===== config.mk =====
export PLATFORM = asap7
export DESIGN_NAME = gonso_motor_seq
export DESIGN_NICKNAME = d
export VERILOG_FILES = /design/src/rtl/gonso_motor_seq.sv
export SDC_FILE = /design/constraint.sdc
export NUM_CORES = 1
export LEC_CHECK = 0
export BUFFER_PORTS_ARGS = -buffer_cell BUFx4_ASAP7_75t_R
export CORE_AREA = 1.5 1.5 15.1 15.3
export CORNER = TC
export CTS_CLUSTER_DIAMETER = 30
export DETAILED_ROUTE_END_ITERATION = 10
export DIE_AREA = 0 0 16.6 16.8
export PLACE_DENSITY = 0.68
export REMOVE_ABC_BUFFERS = 1
export SYNTH_ARGS = -nofsm -noshare
export SYNTH_HDL_FRONTEND = slang
export SYNTH_SLANG_ARGS = --single-unit

===== constraint.sdc =====
# times in ps, capacitances in fF
create_clock -name wb_clk_i -period 475 [get_ports wb_clk_i]
set_input_delay 23.75 -clock wb_clk_i [delete_from_list [all_inputs] [get_ports wb_clk_i]]
set_output_delay 23.75 -clock wb_clk_i [all_outputs]
set_load 2 [all_outputs]

===== src/rtl/gonso_motor_seq.sv =====
// gonso_motor_seq: Wishbone-configured stepper-motor sequencer.
// Generates coil phases for io_out[35:32], counts steps, raises DONE irq.
//
// Ports:
//   wb_clk_i, wb_rst_i        clock, synchronous active-high reset
//   wbs_stb_i/cyc_i/we_i      Wishbone classic strobe, cycle, write
//   wbs_sel_i[3:0]            byte enables
//   wbs_adr_i[31:0]           byte address (window matched on [31:5])
//   wbs_dat_i[31:0]           write data
//   wbs_ack_o                 single-cycle acknowledge
//   wbs_dat_o[31:0]           read data, 0 when not acking
//   motor_o[3:0]              coil drive
//   busy_o                    move in progress
//   irq_o                     level interrupt (DONE & IRQ_EN)

module gonso_motor_seq #(
    parameter logic [31:0] ADDR_BASE  = 32'h3000_0100,
    parameter logic [15:0] PERIOD_RST = 16'd999
) (
    input  logic        wb_clk_i,
    input  logic        wb_rst_i,
    input  logic        wbs_stb_i,
    input  logic        wbs_cyc_i,
    input  logic        wbs_we_i,
    input  logic [3:0]  wbs_sel_i,
    input  logic [31:0] wbs_adr_i,
    input  logic [31:0] wbs_dat_i,
    output logic        wbs_ack_o,
    output logic [31:0] wbs_dat_o,
    output logic [3:0]  motor_o,
    output logic        busy_o,
    output logic        irq_o
);

    typedef enum logic {
        S_IDLE = 1'b0,
        S_RUN  = 1'b1
    } state_t;

    localparam logic [2:0] OFF_CTRL   = 3'd0;
    localparam logic [2:0] OFF_PERIOD = 3'd1;
    localparam logic [2:0] OFF_STEPS  = 3'd2;
    localparam logic [2:0] OFF_STATUS = 3'd3;

    // Registers
    state_t      r_state;
    logic        r_ack;
    logic [31:0] r_dat;
    logic        r_dir;
    logic        r_half;
    logic        r_irq_en;
    logic        r_hold;
    logic [15:0] r_period;
    logic [15:0] r_steps;
    logic [15:0] r_remaining;
    logic [15:0] r_cnt;
    logic [2:0]  r_phase;
    logic        r_done;
    logic [3:0]  r_motor;

    // Wires
    state_t      w_state_nxt;
    logic        w_match;
    logic        w_req;
    logic        w_wr;
    logic [2:0]  w_off;
    logic        w_wr_ctrl;
    logic        w_wr_period;
    logic        w_wr_steps;
    logic        w_start;
    logic        w_stop;
    logic        w_clr_done;
    logic        w_load;
    logic        w_step;
    logic        w_finish;
    logic [2:0]  w_delta;
    logic [2:0]  w_phase_step;
    logic [2:0]  w_phase_nxt;
    logic        w_hold_nxt;
    logic [3:0]  w_motor_nxt;
    logic [31:0] w_rdata;
    logic        w_unused;

    function automatic logic [3:0] coil(input logic [2:0] ph);
        logic [3:0] c;
        case (ph)
            3'd0:    c = 4'b1000;
            3'd1:    c = 4'b1100;
            3'd2:    c = 4'b0100;
            3'd3:    c = 4'b0110;
            3'd4:    c = 4'b0010;
            3'd5:    c = 4'b0011;
            3'd6:    c = 4'b0001;
            default: c = 4'b1001;
        endcase
        return c;
    endfunction

    function automatic logic [15:0] be16(
        input logic [15:0] old_v,
        input logic [15:0] new_v,
        input logic [1:0]  sel
    );
        return {sel[1] ? new_v[15:8] : old_v[15:8],
                sel[0] ? new_v[7:0]  : old_v[7:0]};
    endfunction

    // Bus decode. The ~r_ack term keeps ack low for the cycle after an ack.
    assign w_match = (wbs_adr_i[31:5] == ADDR_BASE[31:5]);
    assign w_req   = wbs_stb_i & wbs_cyc_i & w_match & ~r_ack;
    assign w_wr    = w_req & wbs_we_i;
    assign w_off   = wbs_adr_i[4:2];

    assign w_wr_ctrl   = w_wr & (w_off == OFF_CTRL) & wbs_sel_i[0];
    assign w_wr_period = w_wr & (w_off == OFF_PERIOD);
    assign w_wr_steps  = w_wr & (w_off == OFF_STEPS);
    assign w_start     = w_wr_ctrl & wbs_dat_i[0];
    assign w_stop      = w_wr_ctrl & wbs_dat_i[3];
    assign w_clr_done  = w_wr & (w_off == OFF_STATUS)
                       & wbs_sel_i[0] & wbs_dat_i[1];

    assign w_unused = ^{wbs_adr_i[1:0], wbs_sel_i[3:2],
                        wbs_dat_i[31:16]};

    // Next-state logic
    always_comb begin
        w_state_nxt = r_state;
        w_load      = 1'b0;
        w_step      = 1'b0;
        w_finish    = 1'b0;
        case (r_state)
            S_IDLE: begin
                // STOP in the same write overrides START
                if (w_start && !w_stop && (r_steps != 16'd0)) begin
                    w_state_nxt = S_RUN;
                    w_load      = 1'b1;
                end
            end
            S_RUN: begin
                if (w_stop) begin
                    w_state_nxt = S_IDLE;
                end else if (r_cnt == 16'd0) begin
                    w_step = 1'b1;
                    if (r_remaining == 16'd1) begin
                        w_finish    = 1'b1;
                        w_state_nxt = S_IDLE;
                    end
                end
            end
            default: w_state_nxt = S_IDLE;
        endcase
    end

    // Full-step moves two table entries, keeping phase parity.
    assign w_delta      = r_half ? 3'd1 : 3'd2;
    assign w_phase_step = r_dir ? (r_phase + w_delta)
                                : (r_phase - w_delta);
    assign w_phase_nxt  = w_step ? w_phase_step : r_phase;
    assign w_hold_nxt   = w_wr_ctrl ? wbs_dat_i[5] : r_hold;

    // Coil output is registered from next-state values so it reflects
    // the phase and busy state right after the committing edge.
    always_comb begin
        w_motor_nxt = 4'b0000;
        if ((w_state_nxt == S_RUN) || w_hold_nxt) begin
            w_motor_nxt = coil(w_phase_nxt);
        end
    end

    // Read mux
    always_comb begin
        w_rdata = 32'd0;
        case (w_off)
            OFF_CTRL: begin
                w_rdata = {26'd0, r_hold, r_irq_en, 1'b0,
                           r_half, r_dir, 1'b0};
            end
            OFF_PERIOD: w_rdata = {16'd0, r_period};
            OFF_STEPS:  w_rdata = {16'd0, r_steps};
            OFF_STATUS: begin
                w_rdata = {r_remaining, 11'd0, r_phase,
                           r_done, (r_state == S_RUN)};
            end
            default: w_rdata = 32'd0;
        endcase
    end

    // State register
    always_ff @(posedge wb_clk_i) begin
        if (wb_rst_i) begin
            r_state <= S_IDLE;
        end else begin
            r_state <= w_state_nxt;
        end
    end

    // Bus and configuration registers
    always_ff @(posedge wb_clk_i) begin
        if (wb_rst_i) begin
            r_ack    <= 1'b0;
            r_dat    <= 32'd0;
            r_dir    <= 1'b0;
            r_half   <= 1'b0;
            r_irq_en <= 1'b0;
            r_hold   <= 1'b0;
            r_period <= PERIOD_RST;
            r_steps  <= 16'd0;
        end else begin
            r_ack <= w_req;
            r_dat <= (w_req && !wbs_we_i) ? w_rdata : 32'd0;
            if (w_wr_ctrl) begin
                r_dir    <= wbs_dat_i[1];
                r_half   <= wbs_dat_i[2];
                r_irq_en <= wbs_dat_i[4];
                r_hold   <= wbs_dat_i[5];
            end
            if (w_wr_period) begin
                r_period <= be16(r_period, wbs_dat_i[15:0],
                                 wbs_sel_i[1:0]);
            end
            if (w_wr_steps) begin
                r_steps <= be16(r_steps, wbs_dat_i[15:0],
                                wbs_sel_i[1:0]);
            end
        end
    end

    // Move datapath
    always_ff @(posedge wb_clk_i) begin
        if (wb_rst_i) begin
            r_remaining <= 16'd0;
            r_cnt       <= 16'd0;
            r_phase     <= 3'd0;
            r_done      <= 1'b0;
            r_motor     <= 4'b0000;
        end else begin
            if (w_load) begin
                r_remaining <= r_steps;
                r_cnt       <= r_period;
            end else if ((r_state == S_RUN) && !w_stop) begin
                if (w_step) begin
                    r_remaining <= r_remaining - 16'd1;
                    r_cnt       <= r_period;
                end else begin
                    r_cnt <= r_cnt - 16'd1;
                end
            end
            r_phase <= w_phase_nxt;
            if (w_load) begin
                r_done <= 1'b0;
            end else if (w_finish) begin
                r_done <= 1'b1;
            end else if (w_clr_done) begin
                r_done <= 1'b0;
            end
            r_motor <= w_motor_nxt;
        end
    end

    assign wbs_ack_o = r_ack;
    assign wbs_dat_o = r_dat;
    assign motor_o   = r_motor;
    assign busy_o    = (r_state == S_RUN);
    assign irq_o     = r_done & r_irq_en;

endmodule


## Word-level counts from Yosys, hierarchy flattened

Index checks and enable logic that the tools add are counted.

| cells by class | value |
|---|---|
| $add $sub $neg | 4 |
| eq/ne operators | 11 |
| mux-type cells | 27 |
| bitwise gates (word level) | 18 |
| reduce and logical (&&, ||, !) cells | 22 |

Operators by type and width:

| operator | count |
|---|---|
| $pmux W32 S4 | 1 |
| $mux W16 | 6 |
| $sub A16 B1 Y16 const B | 2 |
| $pmux W4 S7 | 1 |
| $eq A27 B25 Y1 const B | 1 |
| $eq A16 B1 Y1 const B | 1 |
| $logic_not A16 Y1 | 1 |
| $reduce_bool A16 Y1 | 1 |
| $mux W1 | 15 |
| $and A1 B1 Y1 | 14 |
| $eq A3 B2 Y1 const B | 4 |
| $reduce_and A2 Y1 | 5 |
| $eq A3 B3 Y1 const B | 3 |
| $eq A3 B1 Y1 const B | 2 |
| $logic_not A3 Y1 | 2 |
| $mux W3 | 2 |
| $reduce_bool A2 Y1 | 3 |
| $reduce_or A2 Y1 | 3 |
| $logic_and A1 B1 Y1 | 4 |
| $not A1 Y1 | 4 |
| $add A3 B2 Y3 | 1 |
| $sub A3 B2 Y3 | 1 |
| $logic_not A1 Y1 | 2 |
| $mux W2 | 1 |
| other kinds (2) | 2 |

| storage, ports and cells | value |
|---|---|
| register bits after elaboration | 110 |
| bits of input ports | 73 |
| output and inout bits | 39 |
| logic and storage cells | 98 |

## Longest topological paths before layout

Gate-level depths: netlist (run 1).

| logic depth | value |
|---|---|
| word-level depth | 15 |
| mapped depth | 10 |
| gate-level depth less buffers | 7 |

## Least setup slack after synthesis (run 1)

Ideal clock, no wire load.

| timing path | value |
|---|---|
| path type | reg2reg |
| from | reg r_cnt[0] |
| to | reg r_remaining[8] |
| setup time | 21.5 ps |
| arrival time | 324.3 ps |
| required time | 453.5 ps |
| path slack | 129.2 ps |
| cell stages (with the launch flop) | 10 |
| buffers on the path | 2 |
| period minus slack after synthesis | 345.8 ps |
| cell sequence | DFFHQNx1 AND5x1 AND3x1 AND4x1 OA21x2 BUFx2 BUFx2 AND3x1 OAI21x1 AOI21x1 |

| between the ends | value |
|---|---|
| cells in the longest elaborated chain, start to end | 6 |

RTL lines:

| element | line | RTL |
|---|---|---|
| from (decl) | 56 | `logic [15:0] r_cnt;` |
| from (signal assigned) | 239 | `r_cnt <= r_period;` |
| from (signal assigned) | 243 | `r_cnt <= r_period;` |
| from (signal assigned) | 245 | `r_cnt <= r_cnt - 16'd1;` |
| $logic_not A16 Y1 | 142 | `end else if (r_cnt == 16'd0) begin` |
| $mux W1 | 142 |  |
| $mux W1 | 140 | `if (w_stop) begin` |
| $mux W1 | 131 | `case (r_state)` |
| $reduce_bool A2 Y1 (no line) | - |  |
| $reduce_and A2 Y1 (no line) | - |  |
| to (signal assigned) | 238 | `r_remaining <= r_steps;` |
| to (signal assigned) | 242 | `r_remaining <= r_remaining - 16'd1;` |
| to (decl) | 55 | `logic [15:0] r_remaining;` |

Every way passes these cells.
A chain may end at the register's enable or synchronous reset.

## Worst setup path in the final report (run 1)

| timing path | value |
|---|---|
| from | reg r_cnt[0] |
| to | reg r_cnt[8] |

| between the ends | value |
|---|---|
| cells in the longest elaborated chain, start to end | 7 |
| elaborated cells between the ends (all ways) | 8 |
| classes of those cells | add/sub (1); mux (6); reduce/logical (1) |

RTL lines:

| element | line | RTL |
|---|---|---|
| branches (longest 4 deep; another with $sub A16 B1 Y16) | - |  |
| $mux W16 (*) | 241 | `if (w_step) begin` |
| $mux W16 (*) | 240 | `end else if ((r_state == S_RUN) && !w_stop) begin` |
| $mux W16 (*) | 237 | `if (w_load) begin` |

Every way passes the cells marked *. The select of a mux whose other input is x is not followed.

==> summary.json, run 1 <==
{
  "cts_root_buf": {"value": "BUFx4"},
  "drc": {"value": 0},
  "cts-htree-levels": {"value": 3},
  "clk_transition_reported_paths": {"value": 32, "unit": "ps"},
  "synth-main-ff-cell": {"value": "DFFHQNx1"},
  "num_rows": {"value": 50},
  "fin_crit": {"value": 408, "unit": "ps"},
  "via_count_of_the_first_global_routing_pass": {"value": 5838},
  "power.total": {"value": 496, "unit": "uW"},
  "netlist_top_cells_count": {"value": "DFFHQNx1 (110), INVx1 (81), NAND2x1 (56), AO21x1 (46)"},
  "hold_buffers": {"value": 17},
  "routed_vias": {"value": 6079},
  "max_cap_viol_count": {"value": 0},
  "layout.core_utilization": {"value": 52.1, "unit": "%"},
  "m2Wirelength": {"value": 726, "unit": "um"},
  "via_per_inst": {"value": 7.14},
  "antenna_cells_inserted": {"value": 0},
  "yosys.cell_types.count": {"value": 33},
  "yosysWarnings": {"value": 1},
  "cts-buffers-inserted": {"value": 9},
  "startpoint_type": {"value": "register"},
  "global_route.usage.total": {"value": 8.10, "unit": "%"},
  "post-synth-top-count-cell": {"value": "DFFHQNx1"},
  "drt_iter0_drc": {"value": 107},
  "crit_path_max_incr_delay": {"value": 68, "unit": "ps"},
  "die_height": {"value": 16.8, "unit": "um"},
  "power_per_cell_area": {"value": 5210, "unit": "nW/um2"},
  "critPathKind": {"value": "register to register"},
  "fin_tns_setup": {"value": 0, "unit": "ps"},
  "ys_top_cells_by_area": {"value": "DFFHQNx1 (39%), NAND2x1 (6.0%), OA211x2 (5.3%), AO21x1 (4.9%), INVx1 (4.4%)"},
  "path_max_fanout": {"value": 21},
  "final_hold_viol_count": {"value": 0},
  "route.m4.wl": {"value": 158, "unit": "um"},
  "worst_slew_margin_rel": {"value": 55.8, "unit": "%"},
  "route.antenna.remaining_nets": {"value": 0},
  "synth_area_per_cell": {"value": 0.124, "unit": "um2"},
  "global_route.overflow_total": {"value": 0},
  "clockBufferDepth": {"value": 2},
  "category_of_the_worst_setup_path_capture_point": {"value": "register"},
  "timing.critical_path.required": {"value": 531, "unit": "ps"},
  "tritoncts": {"value": "built"},
  "grt_pass1_wl": {"value": 2.95, "unit": "mm"},
  "layoutNonFillerInstCount": {"value": 851},
  "achievable-frequency": {"value": 2.45, "unit": "GHz"},
  "grt_setup_unrepaired": {"value": "no"},
  "slowest_stage_cell_cp": {"value": "DFFHQNx1"},
  "worst-endpoint-arrival": {"value": 465, "unit": "ps"},
  "grt_max_degree": {"value": 35},
  "route.m3.wl": {"value": 913, "unit": "um"},
  "area_of_the_core_region": {"value": 183, "unit": "um2"},
  "design.die.area": {"value": 279, "unit": "um2"},
  "routed_wl": {"value": 1.88, "unit": "mm"},
  "floorplan.die.width": {"value": 16.6, "unit": "um"},
  "final_slew_violations": {"value": 0},
  "yosys_register_bits": {"value": 110},
  "floorplan.io_pins": {"value": 112},
  "postCtsResizedCells": {"value": 0},
  "detail_route.first_pass.iterations": {"value": 4},
  "n_fill_cell": {"value": 930},
  "tightestPinTransition": {"value": 142, "unit": "ps"},
  "gp_congestion": {"value": 0.542},
  "post-synth-top-area-fraction": {"value": 39.4, "unit": "%"},
  "async_flop_share": {"value": 0, "unit": "%"},
  "status": {"value": "completed"},
  "dpl.cell_count": {"value": 818},
  "clock_latency": {"value": 69, "unit": "ps"},
  "hpwlAfterDp": {"value": 1.42, "unit": "mm"},
  "power.ir.vdd_worst": {"value": 1800, "unit": "uV"},
  "ys_seq_area_share": {"value": 39.4, "unit": "%"},
  "drive_above_1_share": {"value": 33.8, "unit": "%"},
  "fin_nets": {"value": 820},
  "initial_utilization": {"value": 44.5, "unit": "%"},
  "final_min_period_over_clock_period": {"value": 86.0, "unit": "%"},
  "cts.repair_timing.setup_buffer_count": {"value": 0},
  "worstPathCellList": {"value": "AND5x1 -> AND5x1 -> AND3x1 -> AO32x1 -> BUFx6f -> AND2x2 -> AO21x1 -> AO32x1"},
  "syn_inst": {"value": 655},
  "synth_area": {"value": 81.4, "unit": "um2"},
  "min_path_type": {"value": "input port to register"},
  "clock_sinks": {"value": 110},
  "largest_area_contributor_in_the_netlist": {"value": "DFFHQNx1"},
  "cellLeakagePower": {"value": 99.9, "unit": "nW"},
  "wire_per_inst": {"value": 2.21, "unit": "um"},
  "syn_to_final_growth": {"value": 17.1, "unit": "%"},
  "timing.clock.skew": {"value": 6.01, "unit": "ps"},
  "setup_viol": {"value": 0},
  "io_buffer_count": {"value": 91}
}
==> path summary, 6_finish.rpt <==
check             slack [ps]                       end  cells after the start                         from
setup / recovery          67     r_cnt[8]$_SDFFE_PP0P_                      8        r_cnt[0]$_SDFFE_PP0P_
hold / removal             3   wbs_dat_o[5]$_SDFF_PP0_                      4                 wbs_adr_i[2]
setup reg to reg          67     r_cnt[8]$_SDFFE_PP0P_                      8        r_cnt[0]$_SDFFE_PP0P_
hold reg to reg           59  wbs_dat_o[25]$_SDFF_PP0_                      1  r_remaining[9]$_SDFFE_PP0P_
==> routing by layer <==
layer / vias up / part of all wire, % / track usage, %
M1: 2419 / - / -
M2: 3233 / 39 / 18.0
M3: 351 / 49 / 16.5
M4: 76 / 8.4 / 2.63
M5: 0 / 4.2 / 2.10
M6: 0 / 0 / 0
M7: - / 0 / 0
==> sequential cells by signal, summed over array words and instances, names as in the netlist <==
signal and flops:
r_hold 1, r_half 1, r_cnt 16, motor_o 4, r_done 1, r_remaining 16
r_dir 1, busy_o 1, r_irq_en 1, r_period 16, wbs_dat_o 32, r_phase 3
r_steps 16, wbs_ack_o 1
==> per-stage QoR <==
step | setup slack [ps] | hold slack [ps] | cell area, um2
finish | 66.6 | 3.15 | 95.3
global route | 62.8 | 0.164 | 95.3
CTS | 76.4 | 2.62 | 95.3
detailed placement | 74.6 | 61.4 | 91.6
global placement | 77.4 | 61.1 | 91.6
floorplan | 80.4 | 18.5 | 78.5
==> cell usage in the layout (no fill, tap or decap), types with 2 or more instances in the layout <==
cell type	synthesis	routed
DFFHQNx1	110	110
BUFx4	0	100
INVx1	81	81
NAND2x1	56	56
AO21x1	46	46
NOR2x1	37	37
OA211x2	37	37
OR3x1	36	36
AND2x2	29	29
OR2x2	27	27
AND3x1	26	26
AOI21x1	23	23
OA21x2	19	19
OAI22x1	17	17
BUFx2	30	17
OAI21x1	16	16
AND4x1	15	15
OR4x1	10	10
AO32x1	8	8
BUFx3	5	8
AND5x1	6	6
XNOR2x2	5	5
NAND3x1	3	3
OR5x1	2	2
XOR2x2	2	2
BUFx24	0	2
BUFx10	0	2
BUFx4f	1	2
==> cells by family after synthesis <==
logic type                 Yosys count  share of synthesized area, %
AOI/OAI and AO/OA                  171                          23.3
buffers and inverters              118                          7.90
adders and majority gates            1                         0.251
xor gates and xnor gates             7                          1.38
DFF                                110                          39.4
and+or+nand+nor                    248                          27.7
==> report_power, final <==
part	total, mW	switching (mW)	internal, mW
clock network	0.196	0.0934	0.103
logic	0.0288	0.0136	0.0152
registers	0.272	0.0000000000271	0.272
==> critical path: cells and delay by family (launching register included) <==
family / cells / cell delay [ps]
AOI/OAI and AO/OA: 3 / 104
and+or+nand+nor: 4 / 175
DFF: 1 / 68
buffers and inverters: 1 / 42
==> layout make-up <==
cell class	count	area, um2	share of cell area (%)
Multi-Input combinational cell	427	42.9	45.0
Sequential cell	110	32.1	33.6
Timing Repair Buffer	117	11.4	11.9
Inverter	81	3.54	3.72
Tap cell	100	2.92	3.06
Clock buffer	15	2.43	2.55
Clock inverter	1	0.102	0.107
(Power assumes the default switching activity.)
==> run 2, diff against run 1 <==
- ABC_AREA: not set -> 1
- CORE_AREA: 1.5 1.5 15.1 15.3 -> 1.5 1.5 15.9 16.1
- CTS_BUF_LIST: not set -> BUFx8_ASAP7_75t_R BUFx16f_ASAP7_75t_R
- DIE_AREA: 0 0 16.6 16.8 -> 0 0 17.4 17.6
- PLACE_DENSITY: 0.68 -> 0.67
- SKIP_LAST_GASP: not set -> 1
==> run 2 against run 1 <==
- flip-flop and latch count stayed put
- area after synthesis is 12% higher
- final cell count up 13%
- global-route usage is 0.51 points lower
- clock power barely moved
- cell area rose by 9.9%
- combinational power rose by 18%
- setup slack got worse by 9.9 ps
- register-to-register slack lost 9.9 ps
- maximum frequency decreased by 2.4%
- clock skew fell by 1.6 ps
- total power is 0.66% higher
- highest routed layer unchanged
==> summary.json, run 2 <==
{
  "ff_latch_area": {"value": 32.1, "unit": "um2", "change": "unchanged"},
  "routed_vias": {"value": 6325, "change": "+4.0%"},
  "hold_buffers": {"value": 1, "change": "-16"},
  "synth_comb_area_leader": {"value": "simple AND/OR/NAND/NOR gates"},
  "tritoncts": {"value": "built"},
  "drive_above_1_share": {"value": 30.3, "unit": "%", "change": "-3.5 points"},
  "gr-usage-m4": {"value": 2.62, "unit": "%", "change": "-0.0070 points"},
  "worst_slew_margin_rel": {"value": 57.8, "unit": "%", "change": "+2.1 points"},
  "achievable-frequency": {"value": 2.39, "unit": "GHz", "change": "-2.4%"},
  "synth_area_per_cell": {"value": 0.119, "unit": "um2", "change": "-4.1%"},
  "routed_wl": {"value": 1.89, "unit": "mm", "change": "+0.43%"},
  "drc": {"value": 0, "change": "unchanged"},
  "min_path_type": {"value": "input port to register"},
  "drt_iter0_drc": {"value": 132, "change": "+23%"},
  "final_min_period_over_clock_period": {"value": 88.1, "unit": "%", "change": "+2.1 points"},
  "gr-max-usage-layer": {"value": "M2"},
  "synth-compound-area-share": {"value": 23.7, "unit": "%", "change": "+0.34 points"},
  "cellLeakagePower": {"value": 106, "unit": "nW", "change": "+6.0%"},
  "startpoint_type": {"value": "register"},
  "worst-endpoint-arrival": {"value": 460, "unit": "ps", "change": "-4 ps"},
  "syn_to_final_growth": {"value": 14.5, "unit": "%"},
  "setup_viol": {"value": 0, "change": "unchanged"},
  "cts-htree-levels": {"value": 3, "change": "unchanged"},
  "clock_sinks": {"value": 110, "change": "unchanged"},
  "power.ir.vdd_worst": {"value": 1370, "unit": "uV", "change": "-23%"},
  "via_count_of_the_first_global_routing_pass": {"value": 5772, "change": "-1.1%"},
  "layout_common_cells": {"value": "INVx1 (135), DFFHQNx1 (110), BUFx4 (91)"},
  "critPathKind": {"value": "register to register"},
  "timing.clock.skew": {"value": 4.41, "unit": "ps", "change": "-1.59 ps"},
  "cts_root_buf": {"value": "BUFx8"},
  "category_of_the_worst_setup_path_capture_point": {"value": "register"},
  "final_hold_viol_count": {"value": 0, "change": "unchanged"},
  "synth-main-ff-cell": {"value": "DFFHQNx1"},
  "largest_reg_flops": {"value": 32, "change": "unchanged"},
  "area_of_the_core_region": {"value": 206, "unit": "um2", "change": "+12%"},
  "clk_transition_reported_paths": {"value": 20, "unit": "ps", "change": "-11 ps"},
  "yosys_register_bits": {"value": 110, "change": "unchanged"},
  "postPlaceCellArea": {"value": 102, "unit": "um2", "change": "+12%"},
  "synth_simple_gate_area_share": {"value": 29.1, "unit": "%", "change": "+1.4 points"},
  "clock_latency": {"value": 58, "unit": "ps", "change": "-12 ps"},
  "status": {"value": "completed"},
  "hpwlAfterDp": {"value": 1.46, "unit": "mm", "change": "+3.1%"},
  "synthXorXnorAreaFrac": {"value": 2.63, "unit": "%", "change": "+1.3 points"},
  "max_cap_viol_count": {"value": 0, "change": "unchanged"},
  "route.antenna.remaining_nets": {"value": 0, "change": "unchanged"},
  "ys_seq_area_share": {"value": 35.1, "unit": "%", "change": "-4.3 points"},
  "yosysWarnings": {"value": 1, "change": "unchanged"},
  "yosys.cell_types.count": {"value": 32, "change": "-3.0%"},
  "die_height": {"value": 17.6, "unit": "um", "change": "+4.8%"},
  "cts-buffers-inserted": {"value": 9, "change": "unchanged"},
  "synth_area": {"value": 91.5, "unit": "um2", "change": "+12%"},
  "postCtsResizedCells": {"value": 0, "change": "unchanged"},
  "fin_crit": {"value": 418, "unit": "ps", "change": "+9.91 ps"},
  "use_m3": {"value": 14.2, "unit": "%", "change": "-2.3 points"},
  "post-synth-top-count-cell": {"value": "INVx1"},
  "synth-adder-area-share": {"value": 0.223, "unit": "%", "change": "-0.028 points"},
  "post-synth-top-area-fraction": {"value": 35.1, "unit": "%", "change": "-4.3 points"},
  "wire_per_inst": {"value": 1.96, "unit": "um", "change": "-11%"},
  "clockBufferDepth": {"value": 2, "change": "unchanged"},
  "design.die.area": {"value": 306, "unit": "um2", "change": "+9.8%"},
  "floorplan.die.width": {"value": 17.4, "unit": "um", "change": "+4.8%"},
  "power_per_cell_area": {"value": 4770, "unit": "nW/um2", "change": "-8.4%"},
  "multi_input_comb_area": {"value": 50.9, "unit": "um2", "change": "+19%"},
  "most_common_cell_after_layout_fill_and_taps_aside": {"value": "INVx1"},
  "floorplan.io_pins": {"value": 112, "change": "unchanged"},
  "grt_setup_unrepaired": {"value": "no"},
  "final_area": {"value": 105, "unit": "um2", "change": "+9.9%"},
  "netlist_top_cells_count": {"value": "INVx1 (133), DFFHQNx1 (110), NAND2x1 (85), NOR2x1 (72), AO21x1 (51)"},
  "tightestPinTransition": {"value": 135, "unit": "ps", "change": "-6.65 ps"},
  "global_route.overflow_total": {"value": 0, "change": "unchanged"},
  "async_flop_share": {"value": 0, "unit": "%", "change": "unchanged"},
  "initial_utilization": {"value": 44.5, "unit": "%", "change": "about the same"},
  "detail_route.first_pass.iterations": {"value": 4, "change": "unchanged"},
  "io_buffer_count": {"value": 91, "change": "unchanged"},
  "path_max_fanout": {"value": 23, "change": "+9.5%"},
  "via_per_inst": {"value": 6.58, "change": "-7.9%"},
  "antenna_cells_inserted": {"value": 0, "change": "unchanged"},
  "n_fill_cell": {"value": 1088, "change": "+17%"},
  "fin_tns_setup": {"value": 0, "unit": "ps", "change": "unchanged"},
  "cts.repair_timing.setup_buffer_count": {"value": 0, "change": "unchanged"},
  "ys_top_cells_by_area": {"value": "DFFHQNx1 (35%), NAND2x1 (8.1%), NOR2x1 (6.9%), INVx1 (6.4%), AOI21x1 (5.5%)"},
  "largest_area_contributor_in_the_netlist": {"value": "DFFHQNx1"},
  "gp_congestion": {"value": 0.557, "change": "+2.8%"},
  "global_route.usage.total": {"value": 7.59, "unit": "%", "change": "-0.51 points"},
  "final_slew_violations": {"value": 0, "change": "unchanged"},
  "num_rows": {"value": 53, "change": "+6.0%"},
  "m2_usage": {"value": 18.1, "unit": "%", "change": "+0.093 points"},
  "power.total": {"value": 500, "unit": "uW", "change": "+0.66%"},
  "syn_inst": {"value": 768, "change": "+17%"},
  "grt_max_degree": {"value": 44, "change": "+26%"},
  "grt_pass1_wl": {"value": 2.97, "unit": "mm", "change": "+0.47%"},
  "fin_nets": {"value": 924, "change": "+13%"},
  "timing.critical_path.required": {"value": 517, "unit": "ps", "change": "-14 ps"}
}
## run 2: cell count changes after synthesis, sizes merged, moves of 10 or more
| cell | change |
|---|---|
| NAND2 | +34 |
| OA211 | -18 |
| OA21 | +26 |
| OAI22 | -10 |
| BUF | -10 |
| XOR2 | +11 |
| NOR2 | +38 |
| AND2 | +18 |
| AOI21 | +20 |
| OR2 | -26 |
| INV | +59 |
| OR4 | -10 |
| NOR3 | +11 |
| OR3 | -27 |
## run 2: path summary, 6_finish.rpt
path                                              startpoint                           end  slack, ps  cells after the start
worst min-delay path                            wbs_dat_i[8]       r_steps[8]$_SDFFE_PP0P_          6                      2
worst max register to register         r_cnt[0]$_SDFFE_PP0P_        r_cnt[10]$_SDFFE_PP0P_         57                     12
worst min register to register  r_remaining[13]$_SDFFE_PP0P_  r_remaining[13]$_SDFFE_PP0P_         62                      1
worst max-delay path                   r_cnt[0]$_SDFFE_PP0P_        r_cnt[10]$_SDFFE_PP0P_         57                     12
## run 2: where the power goes
group,internal [mW],switching [mW]
registers,0.273,0.0000000000246
clock network,0.0970,0.0959
logic,0.0162,0.0178
## run 2: kinds of logic (layout without fill, tap and decap cells)
group,Yosys count,after routing
AOI/OAI and AO/OA,202,202
xor gates and xnor gates,15,15
adders and majority gates,1,1
buffers and inverters,167,254
DFF,110,110
and+or+nand+nor,273,273
## run 2: per-stage QoR
stage	hold WS, ps	setup slack (ps)	instances	util [%]
floorplan	18.5	81.5	741	-
global placement	61.2	62.5	944	49.7
detailed placement	62.2	59.6	944	49.7
CTS	3.57	57.1	961	51.0
global route	1.62	37.9	961	51.0
finish	5.58	56.7	961	51.0
## run 2: routing by layer
metal / routed length (um) / vias up / share of wire (%)
M3: 860 / 296 / 46
M2: 811 / 3367 / 43
M5: 49 / 0 / 2.6
M1: - / 2624 / -
M6: 0 / 0 / 0
M4: 165 / 38 / 8.7
M7: 0 / - / 0
## run 2: cell type report
class	instances	share of cell area, %
clock inverters	5	0.320
well taps	106	2.95
flip-flops and latches	110	30.6
repair buffers	98	9.44
multi-input cells	491	48.6
inverters	140	5.96
clock buffers	11	2.12
## run 2: worst max-delay path, stage by stage, from the launching register on
cell and delay, ps:
DFFHQNx1 72, NAND2x2 28, NOR2x2 22, NAND2x2 26
NOR3x2 23, NAND2x2 27, NOR3x2 31, NAND3x2 42
NAND2x2 46, BUFx3 38, NOR2x1 12, OAI21x1 11
AOI21x1 15
==> run 3, diff against run 2 <==
- CORE_AREA: 1.5 1.5 15.9 16.1 -> 1.5 1.5 17.8 18
- DIE_AREA: 0 0 17.4 17.6 -> 0 0 19.3 19.5
- PLACE_DENSITY: 0.67 -> 0.56
==> run 3 against run 2 <==
- clock power barely moved
- final cell count up 1.5%
- flip-flop and latch count is the same
- die area increased by 23%
- worst hold slack hardly changed
- core utilization is 11 points lower
- wire length increased by 5.0%
- clock-buffer cell count is the same
- setup slack better by 3.9 ps
- cell area is 0.68% higher
==> summary.json, run 3 (synthesis results as in run 2) <==
{
  "via_count_of_the_first_global_routing_pass": {"value": 5836, "change": "+1.1%"},
  "worst_slew_margin_rel": {"value": 58.3, "unit": "%", "change": "+0.43 points"},
  "setup_viol": {"value": 0, "change": "unchanged"},
  "clock_latency": {"value": 58, "unit": "ps", "change": "about the same"},
  "max_cap_viol_count": {"value": 0, "change": "unchanged"},
  "crit_path_max_incr_delay": {"value": 72, "unit": "ps", "change": "about the same"},
  "ff_latch_area": {"value": 32.1, "unit": "um2", "change": "unchanged"},
  "timing.clock.skew": {"value": 5.16, "unit": "ps", "change": "+0.747 ps"},
  "clock_sinks": {"value": 110, "change": "unchanged"},
  "fin_nets": {"value": 924, "change": "unchanged"},
  "worstPathCellList": {"value": "NAND2x2 -> NOR2x2 -> NAND2x2 -> NOR3x2 -> NAND2x2 -> NOR3x2 -> NAND3x2 -> NAND2x2 -> BUFx6f -> NAND2x1 -> OAI21x1 -> AOI21x1"},
  "critPathKind": {"value": "register to register"},
  "route.antenna.remaining_nets": {"value": 0, "change": "unchanged"},
  "cts-htree-levels": {"value": 3, "change": "unchanged"},
  "floorplan.die.width": {"value": 19.3, "unit": "um", "change": "+11%"},
  "timing.critical_path.required": {"value": 516, "unit": "ps", "change": "about the same"},
  "tightestPinTransition": {"value": 134, "unit": "ps", "change": "-1.39 ps"},
  "floorplan.io_pins": {"value": 112, "change": "unchanged"},
  "antenna_cells_inserted": {"value": 0, "change": "unchanged"},
  "category_of_the_worst_setup_path_capture_point": {"value": "register"},
  "global_route.overflow_total": {"value": 0, "change": "unchanged"},
  "most_common_cell_after_layout_fill_and_taps_aside": {"value": "INVx1"},
  "min_path_type": {"value": "input port to register"},
  "hpwlAfterDp": {"value": 1.56, "unit": "mm", "change": "+6.3%"},
  "power.ir.vdd_worst": {"value": 2100, "unit": "uV", "change": "+53%"},
  "drt_iter0_drc": {"value": 78, "change": "-41%"},
  "grt_pass1_wl": {"value": 3.09, "unit": "mm", "change": "+4.1%"},
  "routed_vias": {"value": 6278, "change": "-0.74%"},
  "final_hold_viol_count": {"value": 0, "change": "unchanged"},
  "power_per_cell_area": {"value": 4730, "unit": "nW/um2", "change": "-0.93%"},
  "io_buffer_count": {"value": 91, "change": "unchanged"},
  "achievable-frequency": {"value": 2.41, "unit": "GHz", "change": "+0.94%"},
  "global_route.usage.total": {"value": 6.48, "unit": "%", "change": "-1.1 points"},
  "status": {"value": "completed"},
  "gp_congestion": {"value": 0.542, "change": "-2.8%"},
  "initial_utilization": {"value": 34.7, "unit": "%", "change": "-9.8 points"},
  "cellLeakagePower": {"value": 106, "unit": "nW", "change": "+0.41%"},
  "slowest_stage_cell_cp": {"value": "DFFHQNx1"},
  "critPathBufInv": {"value": 1, "change": "unchanged"},
  "grt_setup_unrepaired": {"value": "no"},
  "cts.repair_timing.setup_buffer_count": {"value": 0, "change": "unchanged"},
  "fin_tns_setup": {"value": 0, "unit": "ps", "change": "unchanged"},
  "critical-path-top-cell-by-count": {"value": "NAND2x2"},
  "grt_max_degree": {"value": 44, "change": "unchanged"},
  "path_delay_family": {"value": "simple AND/OR/NAND/NOR gates"},
  "fin_crit": {"value": 414, "unit": "ps", "change": "-3.90 ps"},
  "largest_reg_flops": {"value": 32, "change": "unchanged"},
  "cts_root_buf": {"value": "BUFx8"},
  "routed_wl": {"value": 1.98, "unit": "mm", "change": "+5.0%"},
  "design.die.area": {"value": 376, "unit": "um2", "change": "+23%"},
  "layout_common_cells": {"value": "INVx1 (133), DFFHQNx1 (110), BUFx4 (91)"},
  "tritoncts": {"value": "built"},
  "clockBufferDepth": {"value": 2, "change": "unchanged"},
  "cts-buffers-inserted": {"value": 9, "change": "unchanged"},
  "final_min_period_over_clock_period": {"value": 87.3, "unit": "%", "change": "-0.82 points"},
  "wire_per_inst": {"value": 2.03, "unit": "um", "change": "+3.5%"},
  "final_slew_violations": {"value": 0, "change": "unchanged"},
  "layoutNonFillerInstCount": {"value": 975, "change": "+1.5%"},
  "die_height": {"value": 19.5, "unit": "um", "change": "+11%"},
  "path_max_fanout": {"value": 15, "change": "-35%"},
  "clk_transition_reported_paths": {"value": 22, "unit": "ps", "change": "+2 ps"},
  "detail_route.first_pass.iterations": {"value": 4, "change": "unchanged"},
  "area_of_the_core_region": {"value": 263, "unit": "um2", "change": "+28%"},
  "worst-endpoint-arrival": {"value": 456, "unit": "ps", "change": "-4 ps"},
  "syn_to_final_growth": {"value": 15.3, "unit": "%"},
  "drc": {"value": 0, "change": "unchanged"},
  "dpl.cell_count": {"value": 958, "change": "+1.5%"},
  "n_fill_cell": {"value": 1365, "change": "+25%"},
  "startpoint_type": {"value": "register"},
  "via_per_inst": {"value": 6.44, "change": "-2.2%"},
  "num_rows": {"value": 60, "change": "+13%"},
  "multi_input_comb_area": {"value": 50.9, "unit": "um2", "change": "unchanged"},
  "drive_above_1_share": {"value": 30.5, "unit": "%", "change": "+0.23 points"}
}
-- run 3: final timing paths --
path / startpoint / endpoint / slack [ps] / depth (start not counted)
worst min-delay path: wbs_dat_i[4] / r_irq_en$_SDFFE_PP0P_ / 6 / 2
worst min register to register: r_remaining[13]$_SDFFE_PP0P_ / r_remaining[13]$_SDFFE_PP0P_ / 61 / 1
worst max-delay path: r_cnt[0]$_SDFFE_PP0P_ / r_cnt[15]$_SDFFE_PP0P_ / 61 / 12
worst max register to register: r_cnt[0]$_SDFFE_PP0P_ / r_cnt[15]$_SDFFE_PP0P_ / 61 / 12
-- run 3: metal layers --
metal / track usage (%) / share of wire [%] / up-vias / wire length, um
M7: 0 / 0 / - / 0
M6: 0 / 0 / 0 / 0
M5: 1.70 / 2.4 / 0 / 47
M4: 2.30 / 8.2 / 42 / 162
M3: 12.1 / 46 / 266 / 902
M2: 15.7 / 44 / 3346 / 867
M1: - / - / 2624 / -
-- run 3: cell type report --
type / instances / share of cell area, %
Clock inverter: 5 / 0.636
Sequential cell: 110 / 30.4
Tap cell: 120 / 3.32
Inverter: 140 / 5.92
Clock buffer: 11 / 1.96
Timing Repair Buffer: 98 / 9.48
Multi-Input combinational cell: 491 / 48.3
-- run 3: through the flow --
step	hold slack (ps)	util (%)	instance area, um2	total power [mW]	setup slack (ps)
2_1_floorplan	18.5	-	89.2	0.297	81.5
3_3_place_gp	60.7	39.0	103	0.318	65.7
3_5_place_dp	61.7	39.0	103	0.318	63.0
4_1_cts	3.70	40.1	105	0.502	59.9
5_1_grt	1.83	40.1	105	0.511	39.4
6_report	5.60	40.1	105	0.498	60.6
-- run 3: power breakdown --
part | internal [mW] | total [mW] | leakage [nW] | switching, mW
clock network | 0.0918 | 0.192 | 3.43 | 0.100
logic | 0.0160 | 0.0341 | 79.0 | 0.0180
registers | 0.272 | 0.273 | 24.0 | 0.0000000000250
-- run 3: repair_timing --
action | CTS | global route
hold endpoints to repair | 1 | 0
resized for setup | 0 | 0
endpoints found under the setup margin | 0 | 0
hold buffers | 1 | 0
